File: src/rtl/lis3dh_poll_ctrl.sv
// lis3dh_poll_ctrl: brings up a LIS3DH through spi_master, then polls OUT_X.
// Define LIS3DH_POLL_SPI3W_EN to run the sensor in 3-wire SPI mode.
module lis3dh_poll_ctrl #(
  parameter logic [7:0]  WHOAMI_ID = 8'h33,
  parameter logic [7:0]  CTRL1_VAL = 8'h57,
  parameter int unsigned PERIOD    = 1000,
  parameter int unsigned TIMEOUT   = 4096
) (
  input  logic        clk_in,
  input  logic        nrst,
  input  logic        en,
  output logic        busy,
  output logic        id_ok,
  output logic        error,
  output logic [15:0] sample,
  output logic        sample_valid,
  output logic        m_request,
  output logic [4:0]  m_nbits,
  output logic [31:0] m_mosi_data,
`ifdef LIS3DH_POLL_SPI3W_EN
  output logic        m_spi3w,
`endif
  input  logic        m_ready,
  input  logic [31:0] m_miso_data
);

  localparam int unsigned TW = $clog2(TIMEOUT + 1);
  localparam int unsigned WW = $clog2(PERIOD + 1);
  localparam logic [TW-1:0] TMR_LAST = TW'(TIMEOUT - 1);
  localparam logic [WW-1:0] WAIT_LAST = WW'(PERIOD - 1);
  localparam logic [4:0] NB16 = 5'd15;
  localparam logic [4:0] NB24 = 5'd23;
  localparam logic [31:0] WHO_CMD = 32'h0000_8F00;
  localparam logic [31:0] RD_CMD = 32'h00E8_0000;

  typedef enum logic [2:0] {
    S_IDLE,
    S_WHO,
    S_CFG,
    S_RD,
    S_WAIT
`ifdef LIS3DH_POLL_SPI3W_EN
    , S_SIM
    , S_EXIT
`endif
  } state_t;

  typedef enum logic [1:0] {
    P_ISSUE,
    P_ACK,
    P_DONE
  } phase_t;

  state_t        state;
  state_t        comp_next;
  phase_t        phase;
  logic [TW-1:0] tmr;
  logic [WW-1:0] wcnt;
  logic          stop;
  logic          lock;
  logic          who_match;
  logic          leaving;
  logic [4:0]    cmd_nbits;
  logic [31:0]   cmd_mosi;
  logic          unused_miso;

  assign busy = (state != S_IDLE);
  assign who_match = (m_miso_data[7:0] == WHOAMI_ID);
  assign unused_miso = ^m_miso_data[31:16];

`ifdef LIS3DH_POLL_SPI3W_EN
  localparam state_t FIRST_ST = S_SIM;
  localparam state_t EXIT_ST = S_EXIT;
  assign leaving = (stop || !en) && (state != S_EXIT);
`else
  localparam state_t FIRST_ST = S_WHO;
  localparam state_t EXIT_ST = S_IDLE;
  assign leaving = stop || !en;
`endif

  always_comb begin
    cmd_nbits = NB16;
    cmd_mosi = WHO_CMD;
    unique case (state)
      S_CFG: cmd_mosi = {16'h0, 8'h20, CTRL1_VAL};
      S_RD: begin
        cmd_nbits = NB24;
        cmd_mosi = RD_CMD;
      end
`ifdef LIS3DH_POLL_SPI3W_EN
      S_SIM: cmd_mosi = 32'h0000_2301;
      S_EXIT: cmd_mosi = 32'h0000_2300;
`endif
      default: ;
    endcase
  end

  always_comb begin
    comp_next = S_IDLE;
    unique case (state)
      S_WHO: comp_next = who_match ? S_CFG : EXIT_ST;
      S_CFG: comp_next = S_RD;
      S_RD: comp_next = S_WAIT;
`ifdef LIS3DH_POLL_SPI3W_EN
      S_SIM: comp_next = S_WHO;
`endif
      default: ;
    endcase
    if (leaving) comp_next = EXIT_ST;
  end

  always_ff @(posedge clk_in or negedge nrst) begin
    if (!nrst) begin
      state <= S_IDLE;
      phase <= P_ISSUE;
      tmr <= '0;
      wcnt <= '0;
      stop <= 1'b0;
      lock <= 1'b0;
      id_ok <= 1'b0;
      error <= 1'b0;
      sample <= '0;
      sample_valid <= 1'b0;
      m_request <= 1'b0;
      m_nbits <= '0;
      m_mosi_data <= '0;
`ifdef LIS3DH_POLL_SPI3W_EN
      m_spi3w <= 1'b0;
`endif
    end else begin
      m_request <= 1'b0;
      sample_valid <= 1'b0;
      if (!en) lock <= 1'b0;
      unique case (state)
        S_IDLE: begin
          phase <= P_ISSUE;
          stop <= 1'b0;
          wcnt <= '0;
          tmr <= '0;
          if (en && !lock) begin
            id_ok <= 1'b0;
            error <= 1'b0;
            state <= FIRST_ST;
          end
        end
        S_WAIT: begin
          if (!en) begin
            state <= EXIT_ST;
          end else if (wcnt == WAIT_LAST) begin
            // request straight from the last wait cycle keeps the gap exact
            wcnt <= '0;
            state <= S_RD;
            if (m_ready) begin
              m_request <= 1'b1;
              m_nbits <= NB24;
              m_mosi_data <= RD_CMD;
              tmr <= '0;
              phase <= P_ACK;
            end
          end else begin
            wcnt <= wcnt + 1'b1;
          end
        end
        default: begin
          if (!en) stop <= 1'b1;
          unique case (phase)
            P_ISSUE: begin
              if (m_ready) begin
                m_request <= 1'b1;
                m_nbits <= cmd_nbits;
                m_mosi_data <= cmd_mosi;
                tmr <= '0;
                phase <= P_ACK;
              end
            end
            default: begin
              if (phase == P_DONE && m_ready) begin
                phase <= P_ISSUE;
                state <= comp_next;
                if (state == S_WHO) begin
                  if (who_match) begin
                    id_ok <= 1'b1;
                  end else begin
                    error <= 1'b1;
                    lock <= 1'b1;
                  end
                end
                if (state == S_RD) begin
                  sample <= {m_miso_data[7:0], m_miso_data[15:8]};
                  sample_valid <= 1'b1;
                end
`ifdef LIS3DH_POLL_SPI3W_EN
                if (state == S_SIM) m_spi3w <= 1'b1;
                if (state == S_EXIT) m_spi3w <= 1'b0;
`endif
              end else if (tmr == TMR_LAST) begin
                error <= 1'b1;
                lock <= 1'b1;
                phase <= P_ISSUE;
                state <= S_IDLE;
`ifdef LIS3DH_POLL_SPI3W_EN
                m_spi3w <= 1'b0;
`endif
              end else begin
                tmr <= tmr + 1'b1;
                if (!m_ready) phase <= P_DONE;
              end
            end
          endcase
        end
      endcase
    end
  end

endmodule

File: config.mk
export PLATFORM = ihp-sg13g2
export DESIGN_NAME = lis3dh_poll_ctrl
export DESIGN_NICKNAME = d
export VERILOG_FILES = /design/src/rtl/lis3dh_poll_ctrl.sv
export SDC_FILE = /design/constraint.sdc
export NUM_CORES = 1
export LEC_CHECK = 0
export ABC_AREA = 1
export BUFFER_PORTS_ARGS = -buffer_cell sg13g2_buf_4
export CORE_MARGIN = 24
export CORE_UTILIZATION = 40
export CTS_CLUSTER_DIAMETER = 60
export DETAILED_ROUTE_END_ITERATION = 8
export SLEW_MARGIN = 20
export SYNTH_ARGS = -nofsm -noshare
export SYNTH_HDL_FRONTEND = slang
export SYNTH_SLANG_ARGS = --single-unit
export TNS_END_PERCENT = 1
File: constraint.sdc
create_clock -name clk_in -period 2 [get_ports clk_in]
set_input_delay 0.4 -clock clk_in [delete_from_list [all_inputs] [get_ports clk_in]]
set_output_delay 0.4 -clock clk_in [all_outputs]
set_load 0.05 [all_outputs]
==> results of run 1 <==
==> critical path: stages, from the launching register on <==
cell	delay (ps)
dfrbpq_1	210
nor2_2	160
inv_2	100
nor2_2	180
inv_1	110
buf_4	130
==> metal layers <==
metal / vias to the layer above / GRT usage / share of wire
Metal1: 1276 / - / -
Metal4: 0 / 0 / 0.015
Metal2: 1026 / 0.146 / 0.62
Metal5: - / 0 / 0
Metal3: 37 / 0.0742 / 0.37
==> cell families (layout without fill, tap and decap cells) <==
group           after synthesis  after routing  share of synthesized area
other cells                   1             17                    0.00140
compound gates               58             58                      0.106
simple gates                143            143                      0.229
buf+inv                      84            133                      0.102
mux                          12             12                     0.0420
flops                        55             55                      0.520
==> cells in the final DEF, fill, tap and decap left out, types with 2 or more instances in the layout <==
master and count:
inv_2 3, dfrbpq_1 55, nand3_1 17, nand3b_1 2, nand2_2 2, nand4_1 4, and2_1 2, mux2_1 12
nor4_1 2, nor2b_1 2, a221oi_1 2, inv_1 47, nand2b_1 2, nor2_1 38, nand2_1 51, nor2_2 7
nor3_1 11, buf_4 69, buf_1 13, o21ai_1 28, tielo 17, a21oi_1 25
==> power by group <==
group	internal [W]	switching (W)
Clock	0.000168	0.000226
Sequential	0.00161	0.0000512
Combinational	0.000221	0.000512
Total	0.00200	0.000789
==> flip-flops by register name (all words and copies together), names as in the netlist <==
signal / flops
state: 3
lock: 1
stop: 1
m_nbits: 3
sample_valid: 1
m_request: 1
id_ok: 1
wcnt: 10
m_mosi_data: 2
phase: 2
error: 1
sample: 16
tmr: 13
==> layout make-up <==
cell class | count | area share
Sequential cell | 55 | 0.437
Multi-Input combinational cell | 213 | 0.316
Timing Repair Buffer | 74 | 0.160
Inverter | 49 | 0.0441
Clock buffer | 9 | 0.0212
Tie cell | 17 | 0.0200
Clock inverter | 1 | 0.000883
==> per-stage QoR <==
stage               power [W]  hold WS, ps  setup WS [ps]   util  std cells
detailed placement    0.00242          293            386  0.483        408
CTS                   0.00281          310            431  0.494        418
floorplan             0.00218          265            783      -        369
finish                0.00278          304            469  0.494        418
global route          0.00293          322            329  0.494        418
global placement      0.00241          279            395  0.483        408
==> worst max-delay path by stage <==
stage,endpoint,cells past startpoint
detailed placement,sample[11],8
global placement,sample[15],8
global route,busy,5
CTS,busy,5
finish,busy,5
floorplan,sample[13],6
==> reports/metrics.cfg, run 1 <==
[placed_design]
port_buffers = 60
post-dp-hpwl_um = 8240
postPlaceCellArea_sq_um = 6030
gp_congestion = 0.479

[setup_path]
r2r-end = tmr[4]
endpoint_kind = output pin
cp.required_ps = 1600
start_kind = flop
arrival_ps = 1130
path_class = reg2out
rr_worst_depth = 9
reg2reg_from = wcnt[1]
path_max_fanout = 7
crit_start = state[1]
r2r_slack_ps = 610

[routing]
ant_nets = 0
drtPass1Iterations = 4
wl_metal2_um = 6190
wl_um = 10000
route.metal4.wl_um = 148
viasPerCell = 5.60
via_count = 2339
first_iter_violations = 122
wl_per_cell_um = 24.0
drc_errors = 0
wl_metal3_um = 3680

[synth]
synthDistinctLibCells = 28
syn_inst = 353
synthTopCellsByCount = dfrbpq_1, nand2_1, inv_1
ys_top_cells_by_area = dfrbpq_1, nand2_1, nor2_1
ys_ff_latch = 55
netlist.top_cell.by_area = dfrbpq_1
syn_area_per_cell_sq_um = 14.7
netlist_area_sq_um = 5180
yosysMostFrequentCell = dfrbpq_1
yosysSeqAreaShare = 0.520
netlist.area_leader.share = 0.520
ys_warn_count = 1
ys.flop_type = dfrbpq_1

[grt]
grt_max_degree = 9
groute.usage.overall = 0.0529
grt_pass1_wl_um = 15700
grt_antenna_before_repair = 0
overflow = 0
first_global_vias = 2353

[clock_network]
cts_setup_buffers = 0
htree_levels = 3
cts_resized = 0
cts_hold_buf = 0
clock_sinks = 55
clockBufferDepth = 2
clkSlewWorstSetupHoldPaths_ps = 50
clkLatencyLatePin_ps = 240
cts_tree = built
clock-root-buffer = buf_4
cts_buffers = 9

[hold_path]
hp-start = wcnt[2]
hold_depth = 2
whs_endpoint = wcnt[2]
holdCritPathClass = reg2reg

[timing]
min_period_over_period = 0.765
maxSlewHeadroom = 0.851
rsz0062_at_grt = false
layout_min_cycle_time_ps = 1530
hold_violations = 0
setup_violations = 0
drv_fanout = 0
drv_slew = 0
final.setup_skew_ps = 7.70
max_freq_mhz = 653
setup-tns-final_ps = 0
tightest_slew_ps = 373

[layout]
drive_gt1_frac = 0.203
multi_input_area_sq_um = 1950
n_fill_cell = 735
final_area_sq_um = 6170
antenna_cells = 0
fin_nets = 455
areaGrowthSynthToFinish_pct = 19.0
area.sequential_sq_um = 2690

[power]
p_leak_nw = 425
p_per_area_nw_per_um2 = 452
peakVddDrop_mv = 3.61

[floorplanning]
start_util = 0.416
fp.dieArea_sq_um = 26200
fp.dieH_um = 162
pin_count = 94
rows = 29
num_tap_cells = 0
core_sq_um = 12500
die_w_um = 162

[flow_run]
cap_violations = 0

[status]
status = finished, final reports clean

(Power assumes the default switching activity.)
==> run 2: changes to the inputs <==
--- a/config.mk
+++ b/config.mk
@@ -11,6 +11,7 @@
 export CORE_UTILIZATION = 40
 export CTS_CLUSTER_DIAMETER = 60
 export DETAILED_ROUTE_END_ITERATION = 8
+export PLACE_DENSITY = 0.67
 export SLEW_MARGIN = 20
 export SYNTH_ARGS = -nofsm -noshare
 export SYNTH_HDL_FRONTEND = slang
==> constraint.sdc (replaced) <==
create_clock -name clk_in -period 1.27 [get_ports clk_in]
set_input_delay 0.254 -clock clk_in [delete_from_list [all_inputs] [get_ports clk_in]]
set_output_delay 0.254 -clock clk_in [all_outputs]
set_load 0.05 [all_outputs]
==> run 2 against run 1 <==
Register-to-register slack worse by 520 ps. Non-clock buffer count is 25 higher. Count of clock-buffer cells in the layout stayed put. Final area is 4.4% higher. Critical path depth is 5 higher. Via count is 4.9% higher. Sequential cell count stayed put. Highest routed layer unchanged.
==> reports/metrics.cfg, run 2 (same netlist as run 1, synthesis figures left out) <==
[routing]
ant_nets = 0
via_count = 2453
wl_um = 10400
route.metal4.wl_um = 210
drc_errors = 0
first_iter_violations = 163
wl_per_cell_um = 23.6
wl_metal2_um = 6370
drtPass1Iterations = 4
wl_metal3_um = 3870
viasPerCell = 5.54

[clock_network]
cts_hold_buf = 0
clockBufferDepth = 2
clkSlewWorstSetupHoldPaths_ps = 50
cts_tree = built
clock_sinks = 55
clkLatencyLatePin_ps = 240
clock-root-buffer = buf_4
cts_buffers = 9
htree_levels = 3

[hold_path]
holdCritPathClass = in2reg
hold_depth = 3

[placed_design]
port_buffers = 60
gp_congestion = 0.495
postPlaceCellArea_sq_um = 6190
post-dp-hpwl_um = 8570

[setup_path]
start_kind = flop
rr_worst_depth = 10
endpoint_kind = flop
path_max_fanout = 4
cp.required_ps = 1380
arrival_ps = 1290
path_class = reg2reg

[layout]
largest_reg_flops = 16
fin_nets = 480
layout_commonest_cell = buf_4
antenna_cells = 0
final_area_sq_um = 6440
drive_gt1_frac = 0.239
layout_common_cells = buf_4, dfrbpq_1, nand2_1, inv_1, nor2_1
areaGrowthSynthToFinish_pct = 24.2
largest_register = sample
reg.largest.list = sample (16), tmr (13), wcnt (10)

[grt]
grt_antenna_before_repair = 0
overflow = 0
groute.usage.overall = 0.0557
grt_max_degree = 9
grt_pass1_wl_um = 16500
first_global_vias = 2537

[timing]
max_freq_mhz = 848
hold_violations = 0
min_period_over_period = 0.929
hold_slack_ps = 198
drv_slew = 0
drv_fanout = 0
maxSlewHeadroom = 0.901
layout_min_cycle_time_ps = 1180
tightest_slew_ps = 247
final.setup_skew_ps = 4.59
setup_violations = 0
rsz0062_at_grt = true

[flow_run]
cap_violations = 0

[floorplanning]
start_util = 0.416
rows = 29
die_w_um = 162
num_tap_cells = 0
core_sq_um = 12500
fp.dieH_um = 162
pin_count = 94
fp.dieArea_sq_um = 26200

[status]
status = finished, final reports clean

[power]
peakVddDrop_mv = 7.50
p_leak_nw = 410
p_per_area_nw_per_um2 = 694

[run 2: layout make-up]
type	instances	area [sq um]
clock buffers	9	131
multi-input cells	213	2000
fillers	723	6030
clock inverters	1	5.44
tie cells	17	123
inverters	49	272
repair buffers	99	1210
flip-flops and latches	55	2700
[run 2: worst paths after layout]
kind | slack, ps | to | startpoint
max | 90 | tmr[5] | wcnt[9]
min reg2reg | 300 | tmr[4] | tmr[4]
min | 200 | sample[10] | m_miso_data[2]
max reg2reg | 90 | tmr[5] | wcnt[9]
min in group asynchronous | 230 | sample[15] | nrst
max in group asynchronous | 680 | m_nbits[3] | nrst
[run 2: layer usage]
layer,track usage,vias to the layer above,share of wire
Metal2,0.157,1091,0.61
Metal3,0.0756,42,0.37
Metal5,0,-,0
Metal4,0,0,0.020
Metal1,-,1320,-
[run 2: metrics by stage]
step / utilization / cells / power [W] / setup WS [ps] / setup TNS, ps
4_1_cts: 0.508 / 438 / 0.00447 / -4.23 / -8.06
2_1_floorplan: - / 369 / 0.00343 / 82.5 / 0
6_report: 0.516 / 443 / 0.00447 / 90.6 / 0
3_3_place_gp: 0.497 / 427 / 0.00383 / 28.9 / 0
5_1_grt: 0.516 / 443 / 0.00469 / -16.0 / -40.4
3_5_place_dp: 0.497 / 427 / 0.00385 / 8.23 / 0
[run 2: critical path, stage by stage (launching register included)]
cell,delay (ps)
dfrbpq_2,200
nand2_1,70
nor3_2,90
nand3_1,100
buf_4,90
nand2_2,50
nand3_1,100
nor2b_2,110
inv_1,80
buf_1,90
o21ai_1,90
[run 2: what timing repair did]
| action | in CTS | in global routing |
|---|---|---|
| setup buffers | 1 | 5 |
| gates cloned | 0 | 0 |
| endpoints found under the setup margin | 3 | 34 |
| pin swaps | 1 | 6 |
| resized for setup | 0 | 14 |
[run 2: power breakdown]
| part | internal [W] | switching, W |
|---|---|---|
| logic | 0.000402 | 0.000841 |
| registers | 0.00253 | 0.0000769 |
| clock network | 0.000264 | 0.000355 |
